===== src/rtl/fifo_rd_stream_adapter.sv =====
// Turns a fixed-latency FIFO read port into a valid/ready stream with a credit-limited RD_LAT+1 entry buffer.
// Optional FIFO_RD_STREAM_STAT_EN adds stat_beats/stat_stall counters.
module fifo_rd_stream_adapter #(
  parameter int DSIZE = 8,
  parameter int RD_LAT = 1,
  localparam int BUF_DEPTH = RD_LAT + 1
) (
  input  logic                             clock,
  input  logic                             rst,
  input  logic                             fifo_empty,
  output logic                             fifo_rd_en,
  input  logic [DSIZE-1:0]                 fifo_rdata,
  input  logic                             flush,
  output logic [DSIZE-1:0]                 out_data,
  output logic                             out_valid,
  input  logic                             out_ready,
  output logic [$clog2(BUF_DEPTH+1)-1:0]   buf_count
`ifdef FIFO_RD_STREAM_STAT_EN
  ,
  output logic [31:0]                      stat_beats,
  output logic [31:0]                      stat_stall
`endif
);

  localparam int CW = $clog2(BUF_DEPTH + 1);
  localparam int PW = $clog2(BUF_DEPTH);

  typedef logic [DSIZE-1:0] word_t;

  word_t             mem_q [BUF_DEPTH];
  word_t             mem_d [BUF_DEPTH];
  logic [PW-1:0]     wr_ptr_q, wr_ptr_d;
  logic [PW-1:0]     rd_ptr_q, rd_ptr_d;
  logic [CW-1:0]     buf_count_q, buf_count_d;
  logic [RD_LAT-1:0] inflight_q, inflight_d;
  logic [CW:0]       inflight_cnt;
  logic [CW:0]       credit_use;
  logic              pop;
  logic              capture;

  function automatic logic [PW-1:0] ptr_inc(input logic [PW-1:0] p);
    return (p == PW'(BUF_DEPTH - 1)) ? '0 : p + PW'(1);
  endfunction

  assign out_valid = (buf_count_q != '0);
  assign out_data  = mem_q[rd_ptr_q];
  assign buf_count = buf_count_q;
  assign pop       = out_valid && out_ready;
  // Data returning during a flush belongs to discarded reads.
  assign capture   = inflight_q[RD_LAT-1] && !flush;

  always_comb begin
    inflight_cnt = '0;
    for (int i = 0; i < RD_LAT; i++) begin
      inflight_cnt = inflight_cnt + (CW+1)'(inflight_q[i]);
    end
    credit_use = (CW+1)'(buf_count_q) + inflight_cnt - (CW+1)'(pop);
    fifo_rd_en = !rst && !fifo_empty && !flush && (credit_use < (CW+1)'(BUF_DEPTH));
  end

  always_comb begin
    mem_d       = mem_q;
    wr_ptr_d    = wr_ptr_q;
    rd_ptr_d    = rd_ptr_q;
    inflight_d  = '0;
    inflight_d[0] = fifo_rd_en;
    for (int i = 1; i < RD_LAT; i++) begin
      inflight_d[i] = inflight_q[i-1];
    end
    if (capture) begin
      mem_d[wr_ptr_q] = fifo_rdata;
      wr_ptr_d        = ptr_inc(wr_ptr_q);
    end
    if (pop) begin
      rd_ptr_d = ptr_inc(rd_ptr_q);
    end
    buf_count_d = buf_count_q + CW'(capture) - CW'(pop);
    if (flush) begin
      wr_ptr_d    = '0;
      rd_ptr_d    = '0;
      buf_count_d = '0;
      inflight_d  = '0;
    end
  end

  always_ff @(posedge clock or posedge rst) begin
    if (rst) begin
      mem_q       <= '{default: '0};
      wr_ptr_q    <= '0;
      rd_ptr_q    <= '0;
      buf_count_q <= '0;
      inflight_q  <= '0;
    end else begin
      mem_q       <= mem_d;
      wr_ptr_q    <= wr_ptr_d;
      rd_ptr_q    <= rd_ptr_d;
      buf_count_q <= buf_count_d;
      inflight_q  <= inflight_d;
    end
  end

`ifdef FIFO_RD_STREAM_STAT_EN
  logic [31:0] stat_beats_q, stat_beats_d;
  logic [31:0] stat_stall_q, stat_stall_d;

  always_comb begin
    stat_beats_d = stat_beats_q + 32'(pop);
    stat_stall_d = stat_stall_q + 32'(out_valid && !out_ready);
  end

  always_ff @(posedge clock or posedge rst) begin
    if (rst) begin
      stat_beats_q <= '0;
      stat_stall_q <= '0;
    end else begin
      stat_beats_q <= stat_beats_d;
      stat_stall_q <= stat_stall_d;
    end
  end

  assign stat_beats = stat_beats_q;
  assign stat_stall = stat_stall_q;
`endif

`ifndef SYNTHESIS
  // The read credit must keep a capture from landing in a full buffer.
  assert property (@(posedge clock) disable iff (rst)
    !(capture && !pop && buf_count_q == CW'(BUF_DEPTH)));
`endif

endmodule


===== config.mk =====
export PLATFORM = ihp-sg13g2
export DESIGN_NAME = fifo_rd_stream_adapter
export DESIGN_NICKNAME = d
export VERILOG_FILES = /design/src/rtl/fifo_rd_stream_adapter.sv
export SDC_FILE = /design/constraint.sdc
export NUM_CORES = 1
export LEC_CHECK = 0
export ABC_AREA = 1
export BUFFER_PORTS_ARGS = -buffer_cell sg13g2_buf_1
export CAP_MARGIN = 5
export CORE_MARGIN = 25
export CORE_UTILIZATION = 42
export DETAILED_ROUTE_END_ITERATION = 6
export GPL_TIMING_DRIVEN = 0
export MAX_ROUTING_LAYER = Metal4
export PLACE_DENSITY = 0.65
export REMOVE_ABC_BUFFERS = 1
export SYNTH_ARGS = -nofsm -noshare
export SYNTH_HDL_FRONTEND = slang
export SYNTH_SLANG_ARGS = --single-unit

===== constraint.sdc =====
create_clock -name clock -period 1.57 [get_ports clock]
set_input_delay 0.0785 -clock clock [delete_from_list [all_inputs] [get_ports clock]]
set_output_delay 0.0785 -clock clock [all_outputs]
set_load 0.03 [all_outputs]

==> results_tabular.tex <==
\begin{tabular}{lr}
\hline
Metric & Value \\
\hline
\multicolumn{2}{l}{\textbf{Cells and area}} \\
\quad Post-synthesis to final-layout area growth & 13.2\% \\
\quad Total area of multi-input combinational cells & 682 sq um \\
\quad Share of cells above drive strength 1 & 0.0884 \\
\quad Count of antenna diodes in the layout & 0 \\
\quad Net count reported at finish & 159 \\
\quad Commonest non-fill, non-tap cell in the layout & buf\_1 \\
\quad Fillcell total & 256 \\
\quad Area used by sequential logic in the layout & 0.00103 sq mm \\
\quad Most used cells in the layout excluding fill and tap cells & buf\_1, nand2\_1, dfrbpq\_1, o21ai\_1, inv\_1 \\
\multicolumn{2}{l}{\textbf{Route}} \\
\quad DRC violation total after the first TritonRoute iteration & 44 \\
\quad Total length of routed Metal4 wires & 2 um \\
\quad Residual DRC count & 0 \\
\quad Wire length on Metal3 & 1410 um \\
\quad Wirelength, routed & 3250 um \\
\quad Drt first pass iters & 4 \\
\quad DR vias & 786 \\
\quad Final antenna-violating net count & 0 \\
\quad Routed wire length per instance & 22.1 um \\
\quad Routed length on Metal2 & 1840 um \\
\quad Vias per std cell & 5.35 \\
\multicolumn{2}{l}{\textbf{Clocking}} \\
\quad Num CTS Buffers & 5 \\
\quad Post-CTS Setup Inserts & 0 \\
\quad Post-cts hold buffer count & 0 \\
\quad Buffer type at the clock tree root & buf\_2 \\
\quad Clock Latency Late Sink & 0.19 ns \\
\quad Clock tree from TritonCTS & done \\
\quad Number of clock sinks & 21 \\
\quad H-tree levels & 2 \\
\quad Clock tree buffer depth & 2 \\
\quad Reg clk slew, reported paths & 0.06 ns \\
\quad Cts repair resizes & 0 \\
\multicolumn{2}{l}{\textbf{Die}} \\
\quad Die W & 116 um \\
\quad Core Area & 0.00423 sq mm \\
\quad Number of placement rows & 17 \\
\quad Starting density of the core & 0.437 \\
\quad Die Span Y & 116 um \\
\quad Total Die Area & 0.0135 sq mm \\
\quad I/O Pins & 25 \\
\quad Tap Cells & 0 \\
\multicolumn{2}{l}{\textbf{Worst hold path}} \\
\quad Hold Crit Class & input pin to flop \\
\multicolumn{2}{l}{\textbf{Yosys}} \\
\quad Per-instance average area after synthesis & 16.6 sq um \\
\quad Parity-gate share of the synthesized area counting xor and xnor cells & 0.00786 \\
\quad Synth Warn \# & 1 \\
\quad Proportion of synthesized chip area in sequential cells & 0.557 \\
\quad Share of the synthesized area in the top cell type & 0.557 \\
\quad Largest family of logic cells by synthesized area & simple AND/OR/NAND/NOR gates \\
\quad Cells after synthesis & 111 \\
\quad Number of synthesized register bits & 21 \\
\quad Area contributors post-synth & dfrbpq\_1, nand2\_1, o21ai\_1 \\
\quad Dominant cell type by area after synthesis & dfrbpq\_1 \\
\quad Fraction of synthesized area in multiplexers & 0.0786 \\
\quad Combined area of all synthesized cells & 0.00185 sq mm \\
\quad Share of synthesized cell area in and, or, nand and nor gates & 0.175 \\
\quad Number of library cell types mapped by synthesis & 17 \\
\quad Area fraction in compound gates after synthesis & 0.108 \\
\multicolumn{2}{l}{\textbf{STA}} \\
\quad Tightest slew margin relative to the limit & 0.903 \\
\quad Pins over their fanout limit & 0 \\
\quad Slew at the pin with the worst max-slew slack & 0.242 ns \\
\quad Final setup fails & 0 \\
\quad Clock tree skew after final layout & 0.00602 ns \\
\quad Hold Fails Final Rpt & 0 \\
\quad Min Tclk post-route & 1.09 ns \\
\quad Unrepaired setup endpoints after global routing & false \\
\quad Highest attainable clock frequency & 919 MHz \\
\quad Fin Setup TNS & 0 ns \\
\quad Final hold slack & 0.0676 ns \\
\quad Period utilization & 0.693 \\
\quad Max-slew violation total from the final report & 0 \\
\multicolumn{2}{l}{\textbf{Setup path}} \\
\quad WP data arrival & 1.01 ns \\
\quad Crit path required time & 1.49 ns \\
\quad Kind of end point of the critical path & primary output \\
\quad Worst setup path category & flop to primary output \\
\quad Maximum fanout along the worst path & 8 \\
\quad Startpoint Class & flop \\
\multicolumn{2}{l}{\textbf{Global routing}} \\
\quad Initial antenna violation count & 0 \\
\quad Sum of overflow across all layers after global routing & 0 \\
\quad Global-route wire length before repair & 5340 um \\
\quad Global routing usage summed across all routing layers & 0.0484 \\
\quad Vias in the first global route & 855 \\
\quad Pin count of the biggest net entering global routing & 9 \\
\multicolumn{2}{l}{\textbf{Place}} \\
\quad Post-DP HPWL & 2610 um \\
\quad Global placer's final weighted congestion & 0.593 \\
\quad IO buf count & 24 \\
\multicolumn{2}{l}{\textbf{Status}} \\
\quad Status & completed \\
\multicolumn{2}{l}{\textbf{Job}} \\
\quad \# Max-Cap Violations & 0 \\
\multicolumn{2}{l}{\textbf{Pwr}} \\
\quad Maximum resistive drop on vdd & 4.54 mV \\
\quad Leakage Power & 140 nW \\
\quad Ratio of total power to cell area & 634 mW/mm\^{}2 \\
\hline
\end{tabular}
-- report_power, final --
part | total, W | internal, W | switching (W)
combinational | 0.000267 | 0.000102 | 0.000165
clock | 0.000181 | 0.0000693 | 0.000111
sequential | 0.000877 | 0.000842 | 0.0000356
total | 0.00132 | 0.00101 | 0.000311
-- Yosys cell counts, drive strengths merged --
cell type	count
inv	15
nor2	4
nor2b	1
a21oi	4
dfrbpq	21
buf	4
nand3	2
nand2	30
xnor2	1
nor3	2
mux2	8
nand2b	1
o21ai	18
-- layer usage --
layer   part of all wire  up-vias  track usage
Metal4           0.00061        0            0
Metal3              0.43        2       0.0523
Metal2              0.57      342       0.0916
Metal5                 0        -            -
Metal1                 -      442            -
-- sequential cells by signal, summed over array words and instances (netlist names) --
name,flops
inflight_q,1
rd_ptr_q,1
wr_ptr_q,1
mem_q,16
buf_count,2
-- worst max-delay path: stages (launching register included) --
cell and delay (ns):
dfrbpq_1 0.23, buf_1 0.24, mux2_1 0.21, buf_1 0.14
-- path summary, 6_finish.rpt --
path                          startpoint           to  slack (ns)  cells after the start
max                             rd_ptr_q  out_data[4]        0.48                      3
min                        fifo_rdata[4]    mem_q[12]        0.07                      3
max reg2reg                   inflight_q    mem_q[11]        0.49                      6
min reg2reg                     mem_q[5]     mem_q[5]        0.30                      2
max in group asynchronous            rst    mem_q[15]        0.99                      4
min in group asynchronous            rst     rd_ptr_q        0.29                      3
-- stage by stage --
step	instances	setup slack, ns	util	power [W]	instance area, sq um
after detailed placement	139	0.524	0.480	0.00116	2030
after global placement	131	0.552	0.466	0.00115	1970
after CTS	147	0.456	0.495	0.00134	2090
after global routing	147	0.362	0.495	0.00139	2090
final	147	0.482	0.495	0.00132	2090
after floorplan	107	0.589	-	0.00108	1800
-- cells by family (layout without fill, tap and decap cells) --
kind of cell	Yosys count	in the layout
buffers and inverters	19	55
AO/OA/AOI/OAI	22	22
XOR/XNOR	1	1
AND/OR/NAND/NOR	40	40
multiplexers	8	8
flip-flops	21	21
-- layout make-up --
| type | instances | share of cell area |
|---|---|---|
| Clock buffer | 5 | 0.0217 |
| Clock inverter | 3 | 0.00781 |
| Inverter | 15 | 0.0408 |
| Multi-Input combinational cell | 71 | 0.326 |
| Sequential cell | 21 | 0.492 |
| Timing Repair Buffer | 32 | 0.111 |
(Power assumes the default switching activity.)
